File: src/rtl/ir_pkg.sv
// ----------------------------------------------------------------------------
// ir_pkg
// Shared definitions for the instruction-register queue: field widths of the
// instruction word, default word width, derived constant-field width and the
// opcode enumeration.
// ----------------------------------------------------------------------------
package ir_pkg;

    localparam int IR_DATA_W = 32;
    localparam int IR_OPC_W  = 5;
    localparam int IR_REG_W  = 4;
    localparam int IR_C_W    = IR_DATA_W - IR_OPC_W - 3 * IR_REG_W;

    typedef enum logic [IR_OPC_W-1:0] {
        OPC_LD   = 5'h00,
        OPC_LDI  = 5'h01,
        OPC_ST   = 5'h02,
        OPC_ADD  = 5'h03,
        OPC_SUB  = 5'h04,
        OPC_AND  = 5'h05,
        OPC_OR   = 5'h06,
        OPC_SHR  = 5'h07,
        OPC_SHL  = 5'h08,
        OPC_ROR  = 5'h09,
        OPC_ROL  = 5'h0A,
        OPC_ADDI = 5'h0B,
        OPC_ANDI = 5'h0C,
        OPC_ORI  = 5'h0D,
        OPC_MUL  = 5'h0E,
        OPC_DIV  = 5'h0F,
        OPC_NEG  = 5'h10,
        OPC_NOT  = 5'h11,
        OPC_BR   = 5'h12,
        OPC_JR   = 5'h13,
        OPC_JAL  = 5'h14,
        OPC_IN   = 5'h15,
        OPC_OUT  = 5'h16,
        OPC_MFHI = 5'h17,
        OPC_MFLO = 5'h18,
        OPC_NOP  = 5'h19,
        OPC_HALT = 5'h1A
    } opcode_e;

endpackage

File: src/rtl/ir_field_decode.sv
// ----------------------------------------------------------------------------
// ir_field_decode
// Splits the head instruction word into its fields and widens the constant.
// Build option: define IR_QUEUE_SIGNEXT_EN to sign-extend C into Cext;
// otherwise C is zero-extended.
//
// Ports
//   head   in   DATA_W        instruction word to decode
//   opcode out  OPC_W         head[DATA_W-1 -: OPC_W]
//   ra     out  REG_W         next REG_W bits below the opcode
//   rb     out  REG_W         next REG_W bits below ra
//   rc     out  REG_W         next REG_W bits below rb
//   c      out  C_W           remaining low bits
//   cext   out  DATA_W        c widened to DATA_W
// ----------------------------------------------------------------------------
module ir_field_decode
    import ir_pkg::*;
#(
    parameter int DATA_W = IR_DATA_W,
    parameter int OPC_W  = IR_OPC_W,
    parameter int REG_W  = IR_REG_W,
    parameter int C_W    = DATA_W - OPC_W - 3 * REG_W
) (
    input  logic [DATA_W-1:0] head,
    output logic [OPC_W-1:0]  opcode,
    output logic [REG_W-1:0]  ra,
    output logic [REG_W-1:0]  rb,
    output logic [REG_W-1:0]  rc,
    output logic [C_W-1:0]    c,
    output logic [DATA_W-1:0] cext
);

    assign opcode = head[DATA_W-1 -: OPC_W];
    assign ra     = head[DATA_W-OPC_W-1 -: REG_W];
    assign rb     = head[DATA_W-OPC_W-REG_W-1 -: REG_W];
    assign rc     = head[DATA_W-OPC_W-2*REG_W-1 -: REG_W];
    assign c      = head[C_W-1:0];

`ifdef IR_QUEUE_SIGNEXT_EN
    logic signed [C_W-1:0] c_s;

    assign c_s  = c;
    assign cext = DATA_W'(c_s);
`else
    assign cext = {{(DATA_W-C_W){1'b0}}, c};
`endif

endmodule

File: src/rtl/ir_queue.sv
// ----------------------------------------------------------------------------
// ir_queue
// Instruction-register queue: a DEPTH-entry circular buffer of instruction
// words fed from the bus, presenting the head entry and its decoded fields.
// Build option: IR_QUEUE_SIGNEXT_EN (applied inside ir_field_decode) selects
// sign- instead of zero-extension of the C field onto Cext.
//
// Ports
//   Clock     in   1          rising-edge clock
//   Clear     in   1          asynchronous active-low reset
//   BusMuxOut in   DATA_W     instruction to push
//   IRin      in   1          push request
//   IRtake    in   1          pop request
//   Flush     in   1          synchronous discard of all entries
//   InReady   out  1          a push would be accepted this cycle
//   IRvalid   out  1          head entry present
//   IR        out  DATA_W     head instruction (0 when empty)
//   Opcode, Ra, Rb, Rc, C     decoded head fields (0 when empty)
//   Cext      out  DATA_W     C widened to DATA_W
//   Count     out  clog2(DEPTH+1)  occupancy
//   Overflow  out  1          sticky flag: a push was dropped
// ----------------------------------------------------------------------------
module ir_queue
    import ir_pkg::*;
#(
    parameter int DATA_W = IR_DATA_W,
    parameter int DEPTH  = 4,
    parameter int OPC_W  = IR_OPC_W,
    parameter int REG_W  = IR_REG_W
) (
    input  logic                            Clock,
    input  logic                            Clear,
    input  logic [DATA_W-1:0]               BusMuxOut,
    input  logic                            IRin,
    input  logic                            IRtake,
    input  logic                            Flush,
    output logic                            InReady,
    output logic                            IRvalid,
    output logic [DATA_W-1:0]               IR,
    output logic [OPC_W-1:0]                Opcode,
    output logic [REG_W-1:0]                Ra,
    output logic [REG_W-1:0]                Rb,
    output logic [REG_W-1:0]                Rc,
    output logic [DATA_W-OPC_W-3*REG_W-1:0] C,
    output logic [DATA_W-1:0]               Cext,
    output logic [$clog2(DEPTH+1)-1:0]      Count,
    output logic                            Overflow
);

    localparam int PTR_W = $clog2(DEPTH);
    localparam int CNT_W = $clog2(DEPTH+1);
    localparam int C_W   = DATA_W - OPC_W - 3 * REG_W;

    logic [DATA_W-1:0] mem [DEPTH];
    logic [PTR_W-1:0]  wr_ptr;
    logic [PTR_W-1:0]  rd_ptr;
    logic [CNT_W-1:0]  cnt;
    logic              ovf;
    logic              push;
    logic              pop;
    logic [DATA_W-1:0] head;

    assign IRvalid = (cnt != '0);
    // A pop in the same cycle frees a slot, so a full queue still accepts.
    assign InReady = (cnt < CNT_W'(DEPTH)) || (IRtake && IRvalid);
    assign push    = IRin && InReady && !Flush;
    assign pop     = IRtake && IRvalid && !Flush;

    always_ff @(posedge Clock or negedge Clear) begin
        if (!Clear) begin
            wr_ptr <= '0;
            rd_ptr <= '0;
            cnt    <= '0;
            ovf    <= 1'b0;
            for (int i = 0; i < DEPTH; i++) begin
                mem[i] <= '0;
            end
        end else if (Flush) begin
            wr_ptr <= '0;
            rd_ptr <= '0;
            cnt    <= '0;
            ovf    <= 1'b0;
        end else begin
            if (push) begin
                mem[wr_ptr] <= BusMuxOut;
                wr_ptr      <= wr_ptr + PTR_W'(1);
            end
            if (pop) begin
                rd_ptr <= rd_ptr + PTR_W'(1);
            end
            if (push && !pop) begin
                cnt <= cnt + CNT_W'(1);
            end else if (pop && !push) begin
                cnt <= cnt - CNT_W'(1);
            end
            if (IRin && !InReady) begin
                ovf <= 1'b1;
            end
        end
    end

    // Stale storage is masked so every head-derived output reads 0 when empty.
    assign head     = IRvalid ? mem[rd_ptr] : '0;
    assign IR       = head;
    assign Count    = cnt;
    assign Overflow = ovf;

    ir_field_decode #(
        .DATA_W (DATA_W),
        .OPC_W  (OPC_W),
        .REG_W  (REG_W),
        .C_W    (C_W)
    ) u_decode (
        .head   (head),
        .opcode (Opcode),
        .ra     (Ra),
        .rb     (Rb),
        .rc     (Rc),
        .c      (C),
        .cext   (Cext)
    );

endmodule

File: config.mk
export PLATFORM = asap7
export DESIGN_NAME = ir_queue
export DESIGN_NICKNAME = d
export VERILOG_FILES = /design/src/rtl/ir_pkg.sv /design/src/rtl/ir_field_decode.sv /design/src/rtl/ir_queue.sv
export SDC_FILE = /design/constraint.sdc
export NUM_CORES = 1
export LEC_CHECK = 0
export ABC_AREA = 1
export BUFFER_PORTS_ARGS = -buffer_cell BUFx2_ASAP7_75t_R
export CAP_MARGIN = 40
export CORE_MARGIN = 1.5
export CORE_UTILIZATION = 55
export CORNER = BC
export DETAILED_ROUTE_END_ITERATION = 8
export PLACE_DENSITY = 0.88
export SETUP_SLACK_MARGIN = 50.0
export SLEW_MARGIN = 20
export SYNTH_ARGS = -nofsm -noshare
export SYNTH_HDL_FRONTEND = slang
export SYNTH_SLANG_ARGS = --single-unit
export TNS_END_PERCENT = 100
File: constraint.sdc
# times in ps, capacitances in fF
create_clock -name Clock -period 200 [get_ports Clock]
set_input_delay 10 -clock Clock [delete_from_list [all_inputs] [get_ports Clock]]
set_output_delay 10 -clock Clock [all_outputs]
set_load 1 [all_outputs]
==> results of run 1 <==
kinds of logic (layout without fill, tap and decap cells):
logic type | after synthesis | after routing | share of synthesized area, %
flops | 136 | 136 | 49.25
simple gates | 152 | 155 | 13.23
xor+xnor | 2 | 2 | 0.3064
compound gates | 301 | 301 | 27.19
buf+inv | 130 | 402 | 9.944
other cells | 2 | 153 | 0.08357
where the power goes:
group | total [mW] | internal [mW] | switching (mW)
Combinational | 2.81 | 1.58 | 1.23
Sequential | 1.94 | 1.53 | 0.411
Clock | 1.13 | 0.679 | 0.454
Yosys cell counts:
| cell type | n | area (um^2) |
|---|---|---|
| OA21x2 | 66 | 6.736 |
| NOR2x1 | 69 | 6.036 |
| NAND2x1 | 66 | 5.774 |
| AO21x1 | 196 | 17.15 |
| AND2x4 | 1 | 0.1458 |
| XOR2x2 | 2 | 0.3208 |
| AND2x2 | 3 | 0.2624 |
| AND3x1 | 4 | 0.3499 |
| INVx4 | 1 | 0.08748 |
| INVx1 | 13 | 0.5686 |
| OR2x2 | 1 | 0.08748 |
| BUFx6f | 9 | 1.312 |
| BUFx3 | 6 | 0.5249 |
| DFFASRHQNx1 | 136 | 51.55 |
| BUFx2 | 97 | 7.071 |
| BUFx12f | 3 | 0.7873 |
| OAI21x1 | 3 | 0.3499 |
| OAI22x1 | 1 | 0.1458 |
| TIEHIx1 | 1 | 0.04374 |
| TIELOx1 | 1 | 0.04374 |
| AOI21x1 | 35 | 4.082 |
| NAND3x1 | 2 | 0.3208 |
| INVx2 | 1 | 0.05832 |
| NAND2x2 | 4 | 0.5832 |
| NOR2x2 | 2 | 0.2916 |
layout make-up:
| cell class | count | area (um^2) |
|---|---|---|
| Clock buffer | 24 | 4.724 |
| Clock inverter | 8 | 0.6853 |
| Fill cell | 579 | 33.34 |
| Multi-Input combinational cell | 458 | 49.16 |
| Tap cell | 100 | 2.916 |
| Inverter | 15 | 0.9769 |
| Timing Repair Buffer | 355 | 35.84 |
| Sequential cell | 136 | 51.55 |
| Tie cell | 153 | 6.692 |
critical path: stages (launching register included):
cell         delay (ps)
DFFASRHQNx1          47
BUFx3                19
INVx5                10
BUFx6f               17
AO21x1               16
AO21x1               19
AOI21x1              17
BUFx3                17
timing repair:
action,4_1_cts,5_1_grt
resized for setup,199,58
setup endpoints to repair,218,218
gates cloned,33,1
pin swaps,24,33
hold buffers,128,2
hold endpoints to repair,210,2
setup buffers,32,9
through the flow:
step | power, mW | util [%] | TNS [ps] | setup slack, ps | instances
CTS | 5.591 | 80.08 | -2142 | -29.42 | 1237
finish | 5.885 | 82.06 | -2813 | -39.26 | 1249
detailed placement | 4.069 | 64.51 | 0 | 13.94 | 1012
global placement | 4.033 | 64.51 | 0 | 16.62 | 1012
floorplan | 3.766 | - | 0 | 7.234 | 874
global route | 5.997 | 82.06 | -3256 | -45.23 | 1249
registers in the layout, indices dropped and copies added (netlist names):
name	flops
mem	128
Count	3
rd_ptr	2
wr_ptr	2
Overflow	1
metal layers:
layer | up-vias | track usage, %
M7 | - | 0
M1 | 3032 | -
M6 | 0 | 0
M5 | 2 | 4.551
M2 | 5041 | 30.30
M4 | 201 | 4.847
M3 | 1325 | 30.58
path summary, 6_finish.rpt:
kind	to	start	slack, ps	cells past startpoint
worst min-delay path	mem[6]	BusMuxOut[6]	1	5
worst max register to register	mem[122]	Count[2]	-6	9
max in group asynchronous	mem[43]	Clear	156	5
min in group asynchronous	mem[27]	Clear	1	5
worst max-delay path	Cext[14]	rd_ptr[0]	-39	7
worst min register to register	mem[39]	mem[39]	48	2
==> impl_results.md, run 1 <==
* Status: finished with violations
* Violated checks: negative setup slack
* Fin worst setup slack at -39.26 ps
* Vias in the first global route at roughly 8600
* Final Cycle Share at 119.6%
* CP startpoint kind: flop
* Tightest Pin Transition at 97.90 ps
* Synth cell types at 25
* Sink Count at around 140
* GRT Total Usage at 14.42%
* Commonest cells after routing, fill and taps aside: AO21x1, BUFx2, DFFASRHQNx1, TIEHIx1, BUFx3
* Most common cell after layout, fill and taps aside: AO21x1
* Placement Rows at 50
* CTS Buffer Depth at 2
* Root Buffer: BUFx4
* Register area share after synthesis at about half
* TritonCTS clock tree: done
* Nets at 1173
* Post-route ant nets at 0
* Drt first pass iters at 4
* Layout area overhead at 45.73%
* First-pass GRT wire length at 5058 um
* DR iter-0 viols at 261
* Arrival time worst endpoint at 229 ps
* Clock Latency Late Sink at 64 ps
* Die ar. at ~280 um^2
* TritonCTS Buffers at 17
* Highest metal used: M6
* Synthesized instance count at 723
* Via-to-Cell Ratio at 7.687
* I/O pins at around 140
* Reg clk slew, reported paths at 13 ps
* Total congestion overflow at 0
* Total wire length at 3637 um
* Remaining routing DRC violations at 0
* Yosys Warn Count at 1
* Max_cap viols at 0
* Slew headroom at 69.41%
* Worst setup EP type: primary output
* Wire length per cell at 2.912 um
* Synth Cell Area at ~100 um^2
* Via count at 9601
* Setup Crit Path Kind: reg -> out
* Slew Limit Fails at 0
* Syn_area_per_cell at 0.1448 um^2
* Design Area, Final at ~150 um^2
* Gpl congestion at 0.5468
* Max Freq at 4180 MHz
* Final setup viols at approximately 100
* P_leak at just under 100 nW
* H-Tree Depth at 4
* Post-layout min period at around 240 ps
* Unrepaired setup endpoints after global routing: true
* Hold Path Class: in -> reg
* Min Hold Slack at between 1 and 1.5 ps
* Die Ht at between 15 and 20 um
* Clock Skew at 5.376 ps
* Port bufs at 121
* Hpwl dp at 1529 um
* Initial core utilization at 56.31%
* Placed Area at around 120 um^2
* DRT M2 WL at 933 um
* Die Width at 16.80 um
* CP Max Fanout at 7
* Critical Path RT at 190 ps
* Antenna diode count at 0
* Share of cells above drive strength 1 at 50.22%
* Largest net degree at the start of global routing at 37
* Yosys reg bits at 136
* VDD IR max at 0.01167 V
* M3 WL at 1928 um
* Core area at between 150 and 200 um^2
* PD cells at 38570 nW/um^2
* Hold Vio Cnt, Final at 0
* WL M4 at about 610 um
Power figures use the tool's default switching activity.
==> inputs of run 2 (changes only) <==
Settings changed: CORE_MARGIN 1.5 to 0.75.
==> impl_results.md, run 2 (synthesized netlist as in run 1, its figures left out) <==
* Status: finished with violations (unchanged)
* Violated checks: negative hold slack, negative setup slack (was negative setup slack)
* TritonCTS Buffers at 17 (unchanged)
* Die Ht at 15.30 um (was 16.80 um)
* H-Tree Depth at 4 (unchanged)
* Top reg by flops: mem (unchanged)
* Clock Latency Late Sink at 63 ps (was 64 ps)
* TritonCTS clock tree: done (unchanged)
* Layout area overhead at 46.02% (was 45.73%)
* Critical Path RT at 190 ps (about the same)
* Die Width at 15.30 um (was 16.80 um)
* Hold Path Class: in -> reg (unchanged)
* Net Sw Frac at 35.27% (was 35.57%)
* Net Switching at 2.058 mW (was 2.093 mW)
* WL M4 at 640 um (was 606 um)
* Total wire length at 3374 um (was 3637 um)
* Final cell count without fillers at 1242 (was 1249)
* P_leak at 97.28 nW (was 97.02 nW)
* Setup Crit Path Kind: reg -> out (unchanged)
* Core area at 185.9 um^2 (unchanged)
* Final setup viols at 167 (was 103)
* Tightest Pin Transition at 140.4 ps (was 97.90 ps)
* CP startpoint kind: flop (unchanged)
* Remaining routing DRC violations at 0 (unchanged)
* P_int at 3.778 mW (was 3.791 mW)
* Max Freq at 4219 MHz (was 4180 MHz)
* Unrepaired setup endpoints after global routing: true (unchanged)
* Clock power frac at 19.5% (was 19.3%)
* Antenna diode count at 0 (unchanged)
* Slew headroom at 56.13% (was 69.41%)
* DR iter-0 viols at 292 (was 261)
* Post-route ant nets at 0 (unchanged)
* Combinational share of power at 47.2% (was 47.7%)
* Vias in the first global route at 7803 (was 8557)
* CTS Buffer Depth at 2 (unchanged)
* Sink Count at 136 (unchanged)
* Post-layout min period at 237.0 ps (was 239.3 ps)
* Commonest cells after routing, fill and taps aside: AO21x1, BUFx2, DFFASRHQNx1, TIEHIx1, BUFx3 (unchanged)
* Max reg flops at 128 (unchanged)
* Drt first pass iters at 4 (unchanged)
* Initial core utilization at 56.31% (unchanged)
* Min Hold Slack at -1.040 ps (was 1.095 ps)
* Wire length per cell at 2.717 um (was 2.912 um)
* Most common cell after layout, fill and taps aside: AO21x1 (unchanged)
* PD cells at 38180 nW/um^2 (was 38570 nW/um^2)
* Placement Rows at 50 (unchanged)
* Final TNS setup at -2728 ps (was -2813 ps)
* Via count at 9405 (was 9601)
* Slew Limit Fails at 0 (unchanged)
* Final Cycle Share at 118.5% (was 119.6%)
* Share of cells above drive strength 1 at 51.31% (was 50.22%)
* VDD IR max at 0.01121 V (was 0.01167 V)
* I/O pins at 139 (unchanged)
* Worst setup EP type: primary output (unchanged)
* First-pass GRT wire length at 4054 um (was 5058 um)
* Hold Vio Cnt, Final at 4 (was 0)
* Sequential power share at 33.3% (was 33.0%)
* Reg clk slew, reported paths at 12 ps (was 13 ps)
* Port bufs at 121 (unchanged)
* Nets at 1166 (was 1173)
* Final core occ at 82.23% (was 82.06%)
* CP Max Fanout at 33 (was 7)
* Place WS at 12.86 ps (was 13.94 ps)
* R2r setup slk at -10 ps (was -6 ps)
* Die ar. at 234.0 um^2 (was 282.1 um^2)
* Clock Skew at 4.629 ps (was 5.376 ps)
* Total congestion overflow at 0 (unchanged)
* Largest net degree at the start of global routing at 37 (unchanged)
* Fin worst setup slack at -37.04 ps (was -39.26 ps)
* Arrival time worst endpoint at 227 ps (was 229 ps)
* M3 WL at 1695 um (was 1928 um)
* Via-to-Cell Ratio at 7.572 (was 7.687)
* DRT M2 WL at 890 um (was 933 um)
* Placed insts at 1008 (was 1012)
* Gpl congestion at 0.5530 (was 0.5468)
* GRT Total Usage at 13.88% (was 14.42%)
* Root Buffer: BUFx4 (unchanged)
* Max_cap viols at 0 (unchanged)
* Hpwl dp at 1347 um (was 1529 um)
run 2: cell count changes in the layout (fill, tap and decap cells not counted), sizes merged:
cell,previous run,this run
BUF,379,372
run 2: power groups by stage:
stage               Sequential (mW)  Clock [mW]  Combinational (mW)
floorplan                      1.84           0                1.92
global placement               1.87           0                2.12
detailed placement             1.88           0                2.15
CTS                            1.87        1.11                2.43
global route                   1.96        1.16                2.83
finish                         1.94        1.14                2.76
run 2: final cells by class:
cell class,count,area (um^2)
clock inverter,8,0.6853
multi-input combinational,458,50.21
sequential,136,51.55
tap,100,2.916
inverter,15,1.035
clock buffer,24,4.768
fill,593,33.04
tie,153,6.692
timing repair buffer,348,34.99
run 2: metrics by stage:
stage / cell area (um^2) / power, mW / hold slack, ps
finish: 152.9 / 5.836 / -1.040
global route: 152.9 / 5.950 / -2.530
CTS: 141.7 / 5.413 / 0.2701
detailed placement: 119.7 / 4.029 / 24.22
global placement: 119.7 / 3.995 / 25.80
floorplan: 116.9 / 3.766 / -6.904
run 2: final timing paths:
| check | endpoint | start | cells past startpoint |
|---|---|---|---|
| setup / recovery | C[13] | rd_ptr[1] | 6 |
| hold / removal | mem[84] | BusMuxOut[20] | 5 |
| setup reg to reg | mem[56] | Count[2] | 10 |
| hold reg to reg | mem[104] | mem[104] | 2 |
| max in group asynchronous | mem[66] | Clear | 5 |
| min in group asynchronous | mem[32] | Clear | 5 |
run 2: layer usage:
| layer | global-route usage (%) | vias up | part of all wire [%] |
|---|---|---|---|
| M1 | - | 3018 | - |
| M3 | 29.24 | 1270 | 50 |
| M5 | 3.936 | 0 | 4.4 |
| M4 | 3.950 | 177 | 19 |
| M2 | 30.94 | 4940 | 26 |
| M6 | 0 | 0 | 0 |
| M7 | 0 | - | 0 |
run 2: critical path, stage by stage (launching register included):
cell	delay, ps
DFFASRHQNx1	45
BUFx6f	19
INVx11	10
AO21x1	24
AO21x1	18
AOI21x1	15
BUFx3	17
run 2: timing repair:
| item | 4_1_cts | 5_1_grt |
|---|---|---|
| hold endpoints to repair | 172 | 9 |
| cloned | 19 | 21 |
| endpoints found under the setup margin | 218 | 219 |
| hold buffers | 118 | 7 |
| pin swaps | 19 | 39 |
| setup buffers | 14 | 23 |
| gates resized for setup | 129 | 164 |
